===== src/rtl/jtag_user_pkg.sv =====
`default_nettype none
// +------------------------------------------------------------------+
// | jtag_user_pkg : shared types and constants for jtag_user_dr      |
// | Rev 1.0                                                          |
// +------------------------------------------------------------------+
package jtag_user_pkg;

  typedef enum logic [0:0] {
    ST_IDLE     = 1'b0,
    ST_SHIFTING = 1'b1
  } state_t;

  localparam logic [7:0] IR_ER1 = 8'h32;
  localparam logic [7:0] IR_ER2 = 8'h38;

  localparam int CHAIN_ER1 = 0;
  localparam int CHAIN_ER2 = 1;

  function automatic logic [7:0] chain_ir(input int chain);
    return (chain == CHAIN_ER2) ? IR_ER2 : IR_ER1;
  endfunction

endpackage
`default_nettype wire


===== src/rtl/jtag_user_dr.sv =====
`default_nettype none
// +------------------------------------------------------------------+
// | jtag_user_dr : JTAGG ER1/ER2 user data registers, LSB-first      |
// | Rev 1.0                                                          |
// +------------------------------------------------------------------+
module jtag_user_dr
  import jtag_user_pkg::*;
#(
  parameter int NUM_CHAINS = 2,
  parameter int DR_WIDTH   = 32
) (
  input  logic                           JTCK,
  input  logic                           rst,
  input  logic [NUM_CHAINS-1:0]          JCE,
  input  logic                           JSHIFT,
  input  logic                           JUPDATE,
  input  logic                           JRSTN,
  input  logic                           JTDI,
  input  logic [NUM_CHAINS*DR_WIDTH-1:0] capture_data_i,
  output logic [NUM_CHAINS-1:0]          JTDO,
  output logic [DR_WIDTH-1:0]            update_data_o,
  output logic [NUM_CHAINS-1:0]          update_valid_o,
  output logic                           len_err_o,
  output logic [NUM_CHAINS-1:0]          chain_sel_o,
  output logic                           tap_rst_o
);

  localparam int AW = (NUM_CHAINS > 1) ? $clog2(NUM_CHAINS) : 1;
  localparam int CW = $clog2(DR_WIDTH + 2);
  localparam logic [CW-1:0] CNT_FULL = CW'(DR_WIDTH);
  localparam logic [CW-1:0] CNT_SAT  = CW'(DR_WIDTH + 1);

  state_t                  state, state_nxt;
  logic [DR_WIDTH-1:0]     sr, sr_nxt;
  logic [CW-1:0]           count, count_nxt;
  logic [AW-1:0]           active, active_nxt;
  logic [DR_WIDTH-1:0]     update_data_nxt;
  logic [NUM_CHAINS-1:0]   update_valid_nxt;
  logic                    len_err_nxt;
  logic [NUM_CHAINS-1:0]   chain_sel_nxt;
  logic                    cap_hit;
  logic [AW-1:0]           cap_idx;
  logic [DR_WIDTH-1:0]     cap_slice;

  // Descending scan so the lowest qualifying chain is the one left standing.
  always_comb begin
    cap_hit = 1'b0;
    cap_idx = '0;
    for (int c = NUM_CHAINS - 1; c >= 0; c--) begin
      if (JCE[c] && !JSHIFT) begin
        cap_hit = 1'b1;
        cap_idx = AW'(c);
      end
    end
  end

  assign cap_slice = capture_data_i[cap_idx*DR_WIDTH +: DR_WIDTH];

  always_comb begin
    state_nxt        = state;
    sr_nxt           = sr;
    count_nxt        = count;
    active_nxt       = active;
    update_data_nxt  = update_data_o;
    update_valid_nxt = '0;
    len_err_nxt      = 1'b0;
    chain_sel_nxt    = chain_sel_o;
    if (!JRSTN) begin
      state_nxt     = ST_IDLE;
      count_nxt     = '0;
      chain_sel_nxt = '0;
    end else if (cap_hit) begin
      state_nxt              = ST_SHIFTING;
      sr_nxt                 = cap_slice;
      active_nxt             = cap_idx;
      count_nxt              = '0;
      chain_sel_nxt[cap_idx] = 1'b1;
    end else if (state == ST_SHIFTING) begin
      if (JUPDATE) begin
        state_nxt = ST_IDLE;
        if (count == CNT_FULL) begin
          update_data_nxt          = sr;
          update_valid_nxt[active] = 1'b1;
        end else begin
          len_err_nxt = 1'b1;
        end
      end else if (JCE[active] && JSHIFT) begin
        sr_nxt = {JTDI, sr[DR_WIDTH-1:1]};
        // Saturate one past full so over-length shifts still flag an error.
        if (count != CNT_SAT) count_nxt = count + 1'b1;
      end
    end
  end

  always_ff @(posedge JTCK) begin
    if (rst) begin
      state          <= ST_IDLE;
      sr             <= '0;
      count          <= '0;
      active         <= '0;
      update_data_o  <= '0;
      update_valid_o <= '0;
      len_err_o      <= 1'b0;
      chain_sel_o    <= '0;
      tap_rst_o      <= 1'b1;
    end else begin
      state          <= state_nxt;
      sr             <= sr_nxt;
      count          <= count_nxt;
      active         <= active_nxt;
      update_data_o  <= update_data_nxt;
      update_valid_o <= update_valid_nxt;
      len_err_o      <= len_err_nxt;
      chain_sel_o    <= chain_sel_nxt;
      tap_rst_o      <= ~JRSTN;
    end
  end

  always_comb begin
    JTDO = '0;
    if (state == ST_SHIFTING) JTDO[active] = sr[0];
  end

endmodule
`default_nettype wire

===== config.mk =====
export PLATFORM = asap7
export DESIGN_NAME = jtag_user_dr
export DESIGN_NICKNAME = d
export VERILOG_FILES = /design/src/rtl/jtag_user_pkg.sv /design/src/rtl/jtag_user_dr.sv
export SDC_FILE = /design/constraint.sdc
export NUM_CORES = 1
export LEC_CHECK = 0
export BUFFER_PORTS_ARGS = -buffer_cell BUFx2_ASAP7_75t_R
export CAP_MARGIN = 20
export CORE_ASPECT_RATIO = 2
export CORE_UTILIZATION = 58
export CORNER = BC
export DETAILED_ROUTE_END_ITERATION = 16
export PLACE_DENSITY = 0.87
export SETUP_SLACK_MARGIN = 2.0
export SYNTH_ARGS = -nofsm -noshare
export SYNTH_HDL_FRONTEND = slang
export SYNTH_SLANG_ARGS = --single-unit

===== constraint.sdc =====
# times in ps, capacitances in fF
create_clock -name JTCK -period 365 [get_ports JTCK]
set_input_delay 54.75 -clock JTCK [delete_from_list [all_inputs] [get_ports JTCK]]
set_output_delay 54.75 -clock JTCK [all_outputs]
set_load 2 [all_outputs]

===== asap7_excerpts/config.mk =====
# From asap7/config.mk (excerpt)
# A value set with ?= is a default, which the design's own settings replace.
export DONT_USE_CELLS          = *x1p*_ASAP7* *xp*_ASAP7*
export DONT_USE_CELLS          += SDF* ICG*
export IO_PLACER_H             ?= M4
export IO_PLACER_V             ?= M5
export PLACE_DENSITY ?= 0.60
export MIN_ROUTING_LAYER       ?= M2
export MIN_CLK_ROUTING_LAYER   ?= M4
export MAX_ROUTING_LAYER       ?= M7

===== asap7_excerpts/tech.lef =====
# From asap7/lef/asap7_tech_1x_201209.lef (excerpt)
LAYER M1
  TYPE ROUTING ;
  DIRECTION VERTICAL ;
  PITCH 0.036 ;
  WIDTH 0.018 ;
END M1
LAYER M2
  TYPE ROUTING ;
  DIRECTION HORIZONTAL ;
  WIDTH 0.018 ;
  PITCH 0.045 0.036 ;
END M2
LAYER M3
  TYPE ROUTING ;
  DIRECTION VERTICAL ;
  PITCH 0.036 ;
  WIDTH 0.018 ;
END M3
LAYER M4
  TYPE ROUTING ;
  DIRECTION HORIZONTAL ;
  PITCH 0.048 ;
  WIDTH 0.024 ;
END M4
LAYER M5
  TYPE ROUTING ;
  DIRECTION VERTICAL ;
  PITCH 0.048 ;
  WIDTH 0.024 ;
END M5
LAYER M6
  TYPE ROUTING ;
  DIRECTION HORIZONTAL ;
  PITCH 0.064 ;
  WIDTH 0.032 ;
END M6
LAYER M7
  TYPE ROUTING ;
  DIRECTION VERTICAL ;
  PITCH 0.064 ;
  WIDTH 0.032 ;
  TYPE ROUTING ;
  DIRECTION VERTICAL ;
END M7
# From asap7/lef/asap7sc7p5t_28_R_1x_220121a.lef (excerpt)
SITE asap7sc7p5t
  CLASS CORE ;
  SIZE 0.054 BY 0.270 ;
END asap7sc7p5t

===== asap7_excerpts/setRC.tcl =====
# From asap7/setRC.tcl (excerpt)
# kohm/um and fF/um, for estimates until the routed wires are extracted.
set_layer_rc -layer M2 -resistance 4.62311E-02 -capacitance 1.84542E-01
set_layer_rc -layer M3 -resistance 3.63251E-02 -capacitance 1.53955E-01
set_layer_rc -layer M4 -resistance 2.03083E-02 -capacitance 1.89434E-01
set_layer_rc -layer M5 -resistance 1.93005E-02 -capacitance 1.71593E-01
set_layer_rc -layer M6 -resistance 1.18619E-02 -capacitance 1.76146E-01
set_layer_rc -layer M7 -resistance 1.25311E-02 -capacitance 1.47030E-01
set_wire_rc -signal -resistance 3.23151E-02 -capacitance 1.73323E-01
set_wire_rc -clock -resistance 5.13971E-02 -capacitance 1.44549E-01

===== asap7_excerpts/cells.lib =====
/* An excerpt, not the whole library; the values are those that the flow read. It holds, for a
   selection of cell families, the type with the most instances after synthesis of run 1. It also
   covers part of the worst setup path after synthesis of run 1. Delay tables are given for some
   arcs of that path. Where several tables fit an arc's edges, the slowest sets its delay; tables
   that set no delay on this path are left out. Units and nominal conditions, the same in each file,
   are given once. Other cells, attributes and tables are omitted. */
/* asap7/lib/NLDM/asap7sc7p5t_INVBUF_RVT_FF_nldm_220122.lib.gz */
library (asap7sc7p5t_INVBUF_RVT_FF_nldm_211120) {
  delay_model : table_lookup;
  capacitive_load_unit (1,ff);
  leakage_power_unit : "1pW";
  time_unit : "1ps";
  voltage_unit : "1V";
  input_threshold_pct_fall : 50;
  input_threshold_pct_rise : 50;
  nom_temperature : 0;
  nom_voltage : 0.77;
  output_threshold_pct_fall : 50;
  output_threshold_pct_rise : 50;
  slew_lower_threshold_pct_fall : 10;
  slew_lower_threshold_pct_rise : 10;
  slew_upper_threshold_pct_fall : 90;
  slew_upper_threshold_pct_rise : 90;
  operating_conditions (PVT_0P77V_0C) {
    process : 1;
    temperature : 0;
    voltage : 0.77;
  }
  lu_table_template (delay_template_7x7_x1) {
    variable_1 : input_net_transition;
    variable_2 : total_output_net_capacitance;
  }
  cell (BUFx6f_ASAP7_75t_R) {
    area : 0.1458;
    pin (Y) {
      direction : output;
      function : "A";
      max_capacitance : 184.32;
      timing () {
        related_pin : "A";
        timing_sense : positive_unate;
        timing_type : combinational;
        cell_rise (delay_template_7x7_x1) {
          index_1 ("5, 10, 20, 40, 80, 160, 320");
          index_2 ("2.88, 5.76, 11.52, 23.04, 46.08, 92.16, 184.32");
          values ( \
            "11.1796, 12.8783, 15.8158, 21.211, 31.6714, 52.4367, 93.878", \
            "12.7552, 14.4453, 17.3573, 22.7503, 33.1754, 54.0266, 95.4381", \
            "15.2904, 17.0001, 19.9247, 25.3504, 35.7968, 56.5456, 97.9057", \
            "18.7636, 20.5212, 23.5191, 28.9429, 39.4394, 60.216, 101.649", \
            "23.2679, 25.1298, 28.2278, 33.6601, 44.03, 64.9119, 106.453", \
            "28.7549, 30.8306, 34.1025, 39.6278, 50.11, 70.8639, 112.367", \
            "34.8474, 37.2272, 40.9109, 46.8083, 57.3144, 77.7961, 119.399" \
          );
        }
      }
    }
    pin (A) {
      direction : input;
      capacitance : 1.33316;
    }
  }
  cell (INVx1_ASAP7_75t_R) {
    area : 0.04374;
    leakage_power () {
      value : 32.6162;
    }
    pin (Y) {
      direction : output;
      function : "!A";
      max_capacitance : 46.08;
    }
    pin (A) {
      direction : input;
      capacitance : 0.683716;
    }
  }
}
/* asap7/lib/NLDM/asap7sc7p5t_OA_RVT_FF_nldm_211120.lib.gz */
library (asap7sc7p5t_OA_RVT_FF_nldm_211120) {
  lu_table_template (delay_template_7x7_x1) {
    variable_1 : input_net_transition;
    variable_2 : total_output_net_capacitance;
  }
  cell (OA22x2_ASAP7_75t_R) {
    area : 0.1458;
    pin (Y) {
      direction : output;
      function : "(A1 * B1) + (A1 * B2) + (A2 * B1) + (A2 * B2)";
      max_capacitance : 92.16;
      timing () {
        related_pin : "B1";
        timing_sense : positive_unate;
        timing_type : combinational;
        when : "(A1 * A2 * !B2)";
        cell_fall (delay_template_7x7_x1) {
          index_1 ("5, 10, 20, 40, 80, 160, 320");
          index_2 ("1.44, 2.88, 5.76, 11.52, 23.04, 46.08, 92.16");
          values ( \
            "18.8804, 21.3939, 25.5482, 32.7904, 46.4144, 73.1967, 126.572", \
            "20.0223, 22.5386, 26.6969, 33.966, 47.592, 74.3747, 127.757", \
            "22.3769, 24.8718, 28.9716, 36.2842, 49.9184, 76.6765, 129.967", \
            "26.3555, 28.9164, 33.1146, 40.4183, 54.0448, 80.8338, 134.186", \
            "32.3493, 35.0336, 39.3669, 46.7857, 60.4841, 87.2826, 140.656", \
            "41.324, 44.2282, 48.7826, 56.3428, 70.1636, 97.0043, 150.449", \
            "54.9856, 58.2152, 63.1292, 71.1105, 85.1567, 112.071, 165.449" \
          );
        }
      }
    }
    pin (A1) {
      direction : input;
      capacitance : 0.610814;
    }
    pin (A2) {
      direction : input;
      capacitance : 0.649591;
    }
    pin (B1) {
      direction : input;
      capacitance : 0.563203;
    }
    pin (B2) {
      direction : input;
      capacitance : 0.618206;
    }
  }
}
/* asap7/lib/NLDM/asap7sc7p5t_SIMPLE_RVT_FF_nldm_211120.lib.gz */
library (asap7sc7p5t_SIMPLE_RVT_FF_nldm_250407) {
  lu_table_template (delay_template_7x7) {
    variable_1 : input_net_transition;
    variable_2 : total_output_net_capacitance;
  }
  cell (AND2x2_ASAP7_75t_R) {
    area : 0.08748;
    pin (Y) {
      direction : output;
      function : "(A * B)";
      max_capacitance : 92.16;
      timing () {
        related_pin : "B";
        timing_sense : positive_unate;
        timing_type : combinational;
        cell_rise (delay_template_7x7) {
          index_1 ("5, 10, 20, 40, 80, 160, 320");
          index_2 ("1.44, 2.88, 5.76, 11.52, 23.04, 46.08, 92.16");
          values ( \
            "14.5526, 17.064, 21.3821, 29.3052, 44.6323, 75.0805, 135.871", \
            "16.0074, 18.5079, 22.8394, 30.7643, 46.0984, 76.553, 137.348", \
            "18.674, 21.1732, 25.5252, 33.439, 48.7714, 79.2408, 140.036", \
            "22.2, 24.7497, 29.1523, 37.1895, 52.5519, 83.0027, 143.811", \
            "26.787, 29.3834, 33.8191, 41.8233, 57.2419, 87.7866, 148.593", \
            "32.2677, 35.0826, 39.6322, 47.6557, 62.9111, 93.4601, 154.605", \
            "38.3376, 41.5458, 46.4652, 54.6509, 69.957, 100.328, 161.188" \
          );
        }
      }
    }
    pin (A) {
      direction : input;
      capacitance : 0.565527;
    }
    pin (B) {
      direction : input;
      capacitance : 0.577011;
    }
  }
  cell (NAND2x1_ASAP7_75t_R) {
    area : 0.08748;
    cell_leakage_power : 73.0228;
    leakage_power () {
      value : 73.0228;
    }
    pin (Y) {
      direction : output;
      function : "(!A) + (!B)";
      max_capacitance : 46.08;
    }
    pin (A) {
      direction : input;
      capacitance : 1.07898;
    }
    pin (B) {
      direction : input;
      capacitance : 1.08055;
    }
  }
}
/* asap7/lib/NLDM/asap7sc7p5t_SEQ_RVT_FF_nldm_220123.lib */
library (asap7sc7p5t_SEQ_RVT_FF_nldm_220123) {
  cell (DFFHQNx1_ASAP7_75t_R) {
    area : 0.2916;
    leakage_power () {
      value : 150.698;
    }
    pin (QN) {
      direction : output;
      function : "IQN";
      max_capacitance : 46.08;
    }
    pin (CLK) {
      direction : input;
      capacitance : 0.52201;
    }
    pin (D) {
      direction : input;
      capacitance : 0.62135;
    }
    ff (IQN,IQNN) {
      clocked_on : "CLK";
      next_state : "!D";
    }
  }
}

==> Cells and area after synthesis of run 1, for the excerpt's cell types <==
{ "synth_cell_usage": {"columns": ["lib_cell", "n", "total_area_um2"], "rows": [
  ["INVx1", 80, 3.499],
  ["DFFHQNx1", 78, 22.745],
  ["NAND2x1", 70, 6.124],
  ["BUFx6f", 5, 0.729],
  ["AND2x2", 3, 0.262],
  ["OA22x2", 1, 0.146],
  ["types not in the excerpt (21)", 197, 22.366],
  ["total", 434, 55.871]
]} }

==> Cell delays on the worst setup path before layout of run 1 <==
OpenSTA, ideal clock, no wires.
{ "synth_launch": {"kind": "in2reg", "port_arrival_ps": 54.8} }
{ "synth_arcs": {"columns": ["lib_cell", "pins", "edges", "input_slew_ps", "output_load_fF", "arc_delay_ps", "out_arrival_ps"], "rows": [
  ["BUFx6f", "A -> Y", "rise -> rise", 0.0, 5.96, 11.4, 66.2],
  ["AND2x2", "B -> Y", "rise -> rise", 9.3, 1.24, 15.5, 81.6],
  ["AOI21x1", "B -> Y", "rise -> fall", 8.2, 4.80, 13.7, 95.3],
  ["OA22x2", "B1 -> Y", "fall -> fall", 28.5, 1.33, 23.9, 119.2],
  ["BUFx6f", "A -> Y", "fall -> fall", 8.7, 9.25, 16.2, 135.4],
  ["BUFx4f", "A -> Y", "fall -> fall", 11.3, 9.73, 19.7, 155.1],
  ["NAND2x1", "B -> Y", "fall -> rise", 15.4, 0.44, 8.0, 163.1],
  ["OA211x2", "B -> Y", "rise -> rise", 12.2, 0.62, 19.8, 183.0]
]} }
{ "synth_path_end": {"arrival_time_ps": 183.0, "required_ps": 349.8, "setup_slack_ps": 166.9} }

==> results of run 1 <==
==> registers in the layout (all words and copies together) (netlist names) <==
name / flops
update_data_o: 32
len_err_o: 1
sr: 32
count: 6
tap_rst_o: 1
active: 1
state: 1
chain_sel_o: 2
update_valid_o: 2
==> cells by family (layout without fill, tap and decap cells) <==
kind of cell	Yosys count	after routing	synth area share
AOI/OAI and AO/OA	139	139	0.3069
xor gates and xnor gates	1	1	0.002871
buffers and inverters	118	215	0.1227
DFF	78	78	0.4071
and+or+nand+nor	98	98	0.1605
==> through the flow <==
step	hold WS (ps)	area (sq um)	utilization
CTS	10.58	66.82	0.7021
floorplan	42.81	55.87	-
global route	8.827	66.82	0.7021
finish	11.38	66.82	0.7021
detailed placement	46.05	64.30	0.6756
global placement	46.15	64.30	0.6756
==> cell usage in the layout (no fill, tap or decap), types with 4 or more instances in the layout <==
cell	count
BUFx4	9
DFFHQNx1	78
AND3x1	10
OR4x1	4
NAND2x1	70
AO22x1	63
OA211x2	67
OR3x1	4
BUFx3	5
INVx1	80
BUFx2	111
==> layout make-up <==
type                    instances  area share
inverters                      82     0.05411
clock inverters                 2    0.002182
flip-flops and latches         78      0.3404
clock buffers                  14     0.03557
repair buffers                117      0.1298
well taps                     102     0.04451
multi-input cells             238      0.3934
==> worst paths after layout <==
check | slack, ps | from | to
setup / recovery | 123 | JSHIFT | sr[18]$_SDFFE_PP0P_
hold / removal | 11 | rst | sr[31]$_SDFFE_PP0P_
setup reg to reg | 140 | active$_SDFFE_PP0P_ | sr[18]$_SDFFE_PP0P_
hold reg to reg | 47 | active$_SDFFE_PP0P_ | update_valid_o[0]$_SDFF_PP0_
==> power breakdown <==
| group | switching, W | internal [W] |
|---|---|---|
| logic | 0.0000389 | 0.0000456 |
| registers | 0.0000117 | 0.000334 |
| clock network | 0.000117 | 0.000177 |
| total | 0.000168 | 0.000557 |
==> routing by layer <==
metal / GRT usage / vias to the layer above / part of all wire
M1: - / 1676 / -
M2: 0.1711 / 2169 / 0.31
M3: 0.2296 / 231 / 0.54
M4: 0.03671 / 77 / 0.083
M5: 0.04632 / 0 / 0.066
M6: 0 / 0 / 0
M7: 0 / - / 0
==> metrics.md, run 1 <==
| Metric | Value |
|---|---|
| Status | `complete, no violations` |
| Placed Instances | `617` |
| WL final | `1128 um` |
| LEAKAGE | `40.20 nW` |
| Clk slew on worst S/H paths | `18 ps` |
| Drt first pass iters | `4` |
| Share of cells above drive strength 1 | `0.3955` |
| Setup violations, final | `0` |
| FF+latch count, synth | `78` |
| Clock Latency Late Sink | `48 ps` |
| Worst Reg2Reg Path Length in Cells | `6` |
| Routed Antenna Nets | `0` |
| Via count | `4,153` |
| Max-Cap Viols | `0` |
| Syn Nets | `506` |
| Worst Max-Slew Pin Slew | `107.7 ps` |
| Count leader, synth | `INVx1` |
| Setup_tns | `0 ps` |
| Fmax | `4128 MHz` |
| Clock Skew | `3.369 ps` |
| Clock root cell | `BUFx4` |
| Hold path cells | `2` |
| TritonCTS buffer count | `9` |
| Synth area leaders | `DFFHQNx1 (41%), AO22x1 (15%), OA211x2 (14%), NAND2x1 (11%), INVx1 (6.3%)` |
| Cells along the critical path | `BUFx2 > INVx2 > OAI21x1 > OA22x2 > BUFx6f > NAND2x1 > OA211x2` |
| Setup Buffers After CTS | `0` |
| Slew Limit Fails | `0` |
| GR Util All Layers | `0.1000` |
| Register area | `22.74 sq um` |
| Drt drc | `0` |
| Synth area leader | `DFFHQNx1` |
| RSZ-0062 raised after global routing | `false` |
| Initial Util | `0.5870` |
| Hold crit path type | `in2reg` |
| Type of origin of the critical path | `primary input` |
| Pwr per Cell Area | `10,840 nW/um^2` |
| Critical setup path kind | `in2reg` |
| CTS H-tree lvls | `3` |
| Critical Path RT | `404 ps` |
| Vias in the first global route | `4,095` |
| Hold Buf Count CTS | `0` |
| # clock sinks | `78` |
| Largest net degree at the start of global routing | `49` |
| Sequential area share after synthesis | `0.4071` |
| PortBufs | `111` |
| Die Y | `15.88 um` |
| First-pass GRT wire length | `1786 um` |
| Synth top cells by count | `INVx1 (80), DFFHQNx1 (78), NAND2x1 (70)` |
| Setup crit end kind | `flop` |
| Final period util | `0.6636` |
| Avg Vias per Cell | `6.561` |
| Nets | `598` |
| Area growth from synthesis to layout | `19.60%` |
| Core Rows | `51` |
| Yosys top cell area share | `0.4071` |
| Slew headroom | `0.6634` |
| Detail Placement HPWL | `837.8 um` |
| Slowest-stage cell, CP | `OA22x2` |
| Core ar. | `95.18 sq um` |
| Ys flop type | `DFFHQNx1` |
| Sum of routed wire segments on M2 | `348 um` |
| Area of the multi-input gates | `26.29 sq um` |
| Synth warnings | `1` |
| Final WS setup | `122.8 ps` |
| Synth cell types | `27` |
| VDD IR-drop max | `3669 uV` |
| CTS tree | `done` |
| Syn Std Cell Area | `55.87 sq um` |
| Resized cells post-CTS | `0` |
| Final worst path period need | `242.2 ps` |
| Fillcell total | `512` |
| N_diodes | `0` |
| GRT overflow | `0` |
| RD Place Congestion | `0.5163` |
| Worst path bufs/invs | `3` |
| Chip Width | `8.940 um` |
| Wire length on M4 | `94 um` |
| M3 WL | `611 um` |
| Max FO, Critical Path | `38` |
| Per-cell routed wire length | `1.782 um` |
| CP top delay family | `compound AO/OA/AOI/OAI gates` |
| Tot Pwr | `0.0007246 W` |
| I/O pins | `112` |
| Dpl ws | `74.40 ps` |
| 1st-iter DRT viols | `53` |
| WP data arrival | `281 ps` |
| Die area | `142.0 sq um` |
| Syn Inst Count | `434` |
| Crit path largest cell delay | `54 ps` |
| Mean Syn Cell Area | `0.1287 sq um` |
| Synth async-reset ratio | `0` |
| Final hold violation count | `0` |
| Cell count along the critical path | `7` |
| Final Non-Filler Cells | `633` |
| Longest Clk Path Bufs | `2` |
Note: power is estimated with default switching activity, not from simulation.
==> inputs of run 2 (changes only) <==
--- a/config.mk
+++ b/config.mk
@@ -5,13 +5,14 @@
 export SDC_FILE = /design/constraint.sdc
 export NUM_CORES = 1
 export LEC_CHECK = 0
+export ABC_AREA = 1
 export BUFFER_PORTS_ARGS = -buffer_cell BUFx2_ASAP7_75t_R
 export CAP_MARGIN = 20
 export CORE_ASPECT_RATIO = 2
-export CORE_UTILIZATION = 58
+export CORE_UTILIZATION = 51
 export CORNER = BC
 export DETAILED_ROUTE_END_ITERATION = 16
-export PLACE_DENSITY = 0.87
+export PLACE_DENSITY = 0.79
 export SETUP_SLACK_MARGIN = 2.0
 export SYNTH_ARGS = -nofsm -noshare
 export SYNTH_HDL_FRONTEND = slang
==> constraint.sdc (replaced) <==
# times in ps, capacitances in fF
create_clock -name JTCK -period 210 [get_ports JTCK]
set_input_delay 31.5 -clock JTCK [delete_from_list [all_inputs] [get_ports JTCK]]
set_output_delay 31.5 -clock JTCK [all_outputs]
set_load 2 [all_outputs]
==> metrics.md, run 2 <==
| Metric | Value |
|---|---|
| Worst Max-Slew Pin Slew | `76.97 ps (-30.76 ps)` |
| FF+latch count, synth | `78 (unchanged)` |
| RSZ-0062 raised after global routing | `false` |
| Dpl cell area | `83.02 sq um (+29%)` |
| Setup_tns | `0 ps (unchanged)` |
| Synth warnings | `1 (unchanged)` |
| GRT overflow | `0 (unchanged)` |
| Clk slew on worst S/H paths | `18 ps (about the same)` |
| Yosys top cell area share | `0.3146 (-0.09246)` |
| Drt drc | `0 (unchanged)` |
| Count leader, synth | `NOR2x1` |
| Area of the multi-input gates | `42.37 sq um (+61%)` |
| CP startpoint | `active$_SDFFE_PP0P_` |
| Final hold violation count | `0 (unchanged)` |
| Chip Width | `10.42 um (+17%)` |
| First-pass GRT wire length | `2154 um (+21%)` |
| VDD IR-drop max | `4325 uV (+18%)` |
| Drt first pass iters | `4 (unchanged)` |
| Detail Placement HPWL | `976.5 um (+17%)` |
| N_diodes | `0 (unchanged)` |
| Slew Limit Fails | `0 (unchanged)` |
| Synth top cells by count | `NOR2x1 (118), NAND2x1 (90), INVx1 (84)` |
| Hold Buf Count CTS | `0 (unchanged)` |
| Core Rows | `62 (+22%)` |
| Largest net degree at the start of global routing | `36 (-27%)` |
| Final worst path period need | `193.4 ps` |
| Critical Path RT | `250 ps (-154 ps)` |
| TritonCTS buffer count | `9 (unchanged)` |
| Final period util | `0.9210` |
| Area growth from synthesis to layout | `17.33%` |
| Vias in the first global route | `4,798 (+17%)` |
| Synth area leader | `DFFHQNx1` |
| Fmax | `5171 MHz` |
| Setup Buffers After CTS | `0 (unchanged)` |
| Synth area leaders | `DFFHQNx1 (31%), NOR2x1 (14%), OAI21x1 (13%), NAND2x1 (11%), AOI21x1 (6.3%)` |
| Ys flop type | `DFFHQNx1` |
| Clock root cell | `BUFx4` |
| Setup violations, final | `0 (unchanged)` |
| LEAKAGE | `50.94 nW (+27%)` |
| I/O pins | `112 (unchanged)` |
| Syn Nets | `678 (+34%)` |
| Worst path bufs/invs | `2 (-1)` |
| Origin of the critical flop-to-flop path | `active$_SDFFE_PP0P_` |
| Hold path start | `rst` |
| Die Y | `18.84 um (+19%)` |
| Slew headroom | `0.7595 (+0.09611)` |
| Sequential area share after synthesis | `0.3146 (-0.09246)` |
| Via count | `4,820 (+16%)` |
| Max-Cap Viols | `0 (unchanged)` |
| Avg Vias per Cell | `5.738 (-13%)` |
| Status | `complete, no violations` |
| Crit path largest cell delay | `58 ps (+4 ps)` |
| Register area | `22.74 sq um (unchanged)` |
| Resized cells post-CTS | `0 (unchanged)` |
| Commonest non-fill, non-tap cell in the layout | `NOR2x1` |
| Synth cell types | `26 (-3.7%)` |
| Longest Clk Path Bufs | `2 (unchanged)` |
| 1st-iter DRT viols | `55 (+3.8%)` |
| Slowest-stage cell, CP | `DFFHQNx1` |
| CP top delay family | `simple AND/OR/NAND/NOR gates` |
| PortBufs | `111 (unchanged)` |
| Per-cell routed wire length | `1.498 um (-16%)` |
| Clock Skew | `3.015 ps (-0.3546 ps)` |
| Syn Std Cell Area | `72.29 sq um (+29%)` |
| Critical setup path kind | `reg2reg` |
| Die area | `196.2 sq um (+38%)` |
| CTS tree | `done` |
| Pwr per Cell Area | `14,550 nW/um^2 (+34%)` |
| Mean Syn Cell Area | `0.1193 sq um (-7.3%)` |
| # clock sinks | `78 (unchanged)` |
| Syn Inst Count | `606 (+40%)` |
| Regs by FF count | `sr: 32 flops, update_data_o: 32 flops, count: 6 flops` |
| Share of cells above drive strength 1 | `0.2821 (-0.1134)` |
| WL final | `1258 um (+12%)` |
| CTS H-tree lvls | `3 (unchanged)` |
| Initial Util | `0.5159 (-0.07109)` |
| Type of origin of the critical path | `flop` |
| Cells along the critical path | `INVx1 > NAND2x1 > NAND2x1 > OAI21x1 > BUFx6f > NAND3x1 > NOR2x1 > NOR2x1` |
| GR Util All Layers | `0.08267 (-0.01737)` |
| Fillcell total | `787 (+54%)` |
| WP data arrival | `233 ps (-48 ps)` |
| Max FO, Critical Path | `15 (-61%)` |
| Nets | `783 (+31%)` |
| Hold crit path type | `in2reg` |
| Setup crit end kind | `flop` |
| Most frequent cells in the layout | `NOR2x1 (118), BUFx2 (113), NAND2x1 (90)` |
| Routed Antenna Nets | `0 (unchanged)` |
| Core ar. | `140.1 sq um (+47%)` |
| Cell area after layout | `84.81 sq um (+27%)` |
| RD Place Congestion | `0.5452 (+5.6%)` |
| Clock Latency Late Sink | `47 ps (about the same)` |
| Synth async-reset ratio | `0 (unchanged)` |
-- run 2: final cells by class --
type,instances,area share
repair buffers,131,0.1222
clock inverters,2,0.001719
well taps,124,0.04263
multi-input cells,404,0.4996
flip-flops and latches,78,0.2682
clock buffers,14,0.01943
inverters,87,0.04624
-- run 2: kinds of logic (layout without fill, tap and decap cells) --
group | count (synthesis) | count (layout) | share of synthesized area
AOI/OAI and AO/OA | 128 | 128 | 0.2051
xor gates and xnor gates | 1 | 1 | 0.002219
buffers and inverters | 124 | 234 | 0.09923
DFF | 78 | 78 | 0.3146
and+or+nand+nor | 275 | 275 | 0.3788
-- run 2: tightest hold or removal path, stage by stage --
cell    delay, ps
BUFx2          13
NOR2x1          9
AND3x1         14
-- run 2: routing by layer --
| layer | GRT usage | wire length [um] |
|---|---|---|
| M2 | 0.1873 | 502 |
| M3 | 0.1602 | 603 |
| M4 | 0.03194 | 114 |
| M5 | 0.02540 | 39 |
| M6 | 0 | 0 |
| M7 | 0 | 0 |
-- run 2: power by group --
part | switching, W | leakage [nW] | total [W] | internal, W
Clock | 0.000195 | 1.41 | 0.000389 | 0.000194
Sequential | 0.00000817 | 12.8 | 0.000588 | 0.000580
Combinational | 0.000164 | 36.8 | 0.000257 | 0.0000931
-- run 2: per-stage QoR --
step / utilization / cells / total power [W] / hold WS (ps) / setup WS [ps]
global placement: 0.5925 / 824 / 0.0008637 / 40.54 / 7.474
finish: 0.6053 / 840 / 0.001234 / 7.614 / 16.60
detailed placement: 0.5925 / 824 / 0.0008656 / 41.51 / 5.133
floorplan: - / 606 / 0.0008139 / 38.43 / 29.70
global route: 0.6053 / 840 / 0.001266 / 5.491 / 7.354
CTS: 0.6053 / 840 / 0.001239 / 6.731 / 18.72
-- run 2: final timing paths --
kind / cells past startpoint / slack [ps] / endpoint
setup / recovery: 8 / 17 / sr[14]$_SDFFE_PP0P_
hold / removal: 3 / 8 / update_valid_o[1]$_SDFF_PP0_
setup reg to reg: 8 / 17 / sr[14]$_SDFFE_PP0P_
hold reg to reg: 1 / 42 / count[2]$_SDFFE_PP0P_
==> inputs of run 3 (changes only) <==
--- a/config.mk
+++ b/config.mk
@@ -11,6 +11,7 @@
 export CORE_ASPECT_RATIO = 2
 export CORE_UTILIZATION = 51
 export CORNER = BC
+export CTS_BUF_LIST = BUFx16f_ASAP7_75t_R
 export DETAILED_ROUTE_END_ITERATION = 16
 export PLACE_DENSITY = 0.79
 export SETUP_SLACK_MARGIN = 2.0
==> metrics.md, run 3 (synthesis results as in run 2) <==
| Metric | Value |
|---|---|
| Critical Path RT | `237 ps (-13 ps)` |
| Setup crit end kind | `flop` |
| Resized cells post-CTS | `0 (unchanged)` |
| Routed Antenna Nets | `0 (unchanged)` |
| N_diodes | `0 (unchanged)` |
| Regs by FF count | `sr: 32 flops, update_data_o: 32 flops, count: 6 flops` |
| TritonCTS buffer count | `9 (unchanged)` |
| Initial Util | `0.5159 (unchanged)` |
| Fmax | `5096 MHz (-1.4%)` |
| Critical setup path kind | `reg2reg` |
| CP top delay family | `simple AND/OR/NAND/NOR gates` |
| Type of origin of the critical path | `flop` |
| Max-Cap Viols | `0 (unchanged)` |
| Commonest non-fill, non-tap cell in the layout | `NOR2x1` |
| Most frequent cells in the layout | `NOR2x1 (118), BUFx2 (111), NAND2x1 (90)` |
| Cells along the critical path | `INVx1 > NAND2x1 > NAND2x1 > OAI21x1 > BUFx6f > NAND3x1 > NOR2x1 > NOR2x1` |
| LEAKAGE | `52.69 nW (+3.4%)` |
| Worst Max-Slew Pin Slew | `86.60 ps (+9.632 ps)` |
| I/O pins | `112 (unchanged)` |
| Vias in the first global route | `4,778 (-0.42%)` |
| GRT overflow | `0 (unchanged)` |
| RD Place Congestion | `0.5452 (unchanged)` |
| Slew Limit Fails | `0 (unchanged)` |
| Setup_tns | `0 ps (unchanged)` |
| Crit path largest cell delay | `56 ps (-2 ps)` |
| WP data arrival | `223 ps (-10 ps)` |
| Slowest-stage cell, CP | `DFFHQNx1` |
| Clock Latency Late Sink | `38 ps (-9 ps)` |
| Setup Buffers After CTS | `0 (unchanged)` |
| Hold crit path type | `in2reg` |
| PortBufs | `111 (unchanged)` |
| 1st-iter DRT viols | `60 (+9.1%)` |
| Detail Placement HPWL | `976.5 um (unchanged)` |
| Clock root cell | `BUFx16f` |
| Area growth from synthesis to layout | `19.40%` |
| Avg Vias per Cell | `5.748 (+0.17%)` |
| Core Rows | `62 (unchanged)` |
| Final hold violation count | `0 (unchanged)` |
| Drt first pass iters | `3 (-1)` |
| Longest Clk Path Bufs | `2 (unchanged)` |
| Per-cell routed wire length | `1.508 um (+0.72%)` |
| Setup violations, final | `0 (unchanged)` |
| Hold Buf Count CTS | `0 (unchanged)` |
| # clock sinks | `78 (unchanged)` |
| Final period util | `0.9344 (+0.01346)` |
| WL final | `1267 um (+0.72%)` |
| Max FO, Critical Path | `15 (unchanged)` |
| Final Non-Filler Cells | `840 (unchanged)` |
| Placed Instances | `824 (unchanged)` |
| VDD IR-drop max | `7791 uV (+80%)` |
| CTS tree | `done` |
| Share of cells above drive strength 1 | `0.2793 (-0.002793)` |
| Via count | `4,828 (+0.17%)` |
| Worst path bufs/invs | `2 (unchanged)` |
| Chip Width | `10.42 um (unchanged)` |
| Slew headroom | `0.7294 (-0.03010)` |
| Die area | `196.2 sq um (unchanged)` |
| Pwr per Cell Area | `17,290 nW/um^2 (+19%)` |
| Drt drc | `0 (unchanged)` |
| Hold WS | `19.35 ps (+11.74 ps)` |
| Largest net degree at the start of global routing | `36 (unchanged)` |
| Clk slew on worst S/H paths | `10 ps (-8 ps)` |
| Tot Pwr | `0.001492 W (+21%)` |
| Status | `complete, no violations` |
| CTS H-tree lvls | `3 (unchanged)` |
| Die Y | `18.84 um (unchanged)` |
| Nets | `783 (unchanged)` |
| GR Util All Layers | `0.08361 (+0.0009370)` |
| Core ar. | `140.1 sq um (unchanged)` |
| Final worst path period need | `196.2 ps (+2.827 ps)` |
| Clock Skew | `3.757 ps (+0.7422 ps)` |
| RSZ-0062 raised after global routing | `false` |
| First-pass GRT wire length | `2178 um (+1.1%)` |
-- run 3: cell count changes in the layout (fill, tap and decap cells not counted), sizes merged --
| cell | previous run | this run |
|---|---|---|
| BUF | 145 | 140 |
| INV | 89 | 94 |
-- run 3: power by group --
group / total [W] / switching, W / internal, W
registers: 0.000595 / 0.00000816 / 0.000587
logic: 0.000257 / 0.000164 / 0.0000933
clock network: 0.000640 / 0.000241 / 0.000399
-- run 3: per-layer routing --
metal / global-route usage / up-vias / routed length [um]
M7: 0 / - / 0
M6: 0 / 0 / 0
M5: 0.02417 / 0 / 39
M4: 0.03153 / 47 / 109
M3: 0.1629 / 202 / 597
M2: 0.1903 / 2520 / 521
M1: - / 2059 / -
-- run 3: cell type report --
cell class | instances | area (sq um)
clock inverters | 7 | 0.4082
multi-input cells | 404 | 42.37
flip-flops and latches | 78 | 22.74
clock buffers | 9 | 2.887
repair buffers | 131 | 10.37
well taps | 124 | 3.616
fillers | 782 | 53.80
inverters | 87 | 3.922
-- run 3: path summary, 6_finish.rpt --
kind / start / endpoint / slack [ps] / depth (start not counted)
hold / removal: rst / update_valid_o[1]$_SDFF_PP0_ / 19 / 3
hold reg to reg: count[2]$_SDFFE_PP0P_ / count[2]$_SDFFE_PP0P_ / 42 / 1
setup / recovery: active$_SDFFE_PP0P_ / sr[14]$_SDFFE_PP0P_ / 14 / 8
setup reg to reg: active$_SDFFE_PP0P_ / sr[14]$_SDFFE_PP0P_ / 14 / 8
-- run 3: tightest hold or removal path: stages --
cell and delay [ps]:
BUFx2 14, NOR2x1 9, AND3x1 14
-- run 3: through the flow --
stage / cell area, sq um / utilization / setup WS (ps)
floorplan: 72.29 / - / 29.70
global placement: 83.02 / 0.5925 / 7.474
detailed placement: 83.02 / 0.5925 / 5.133
CTS: 86.31 / 0.6160 / 19.32
global route: 86.31 / 0.6160 / 7.960
finish: 86.31 / 0.6160 / 13.77
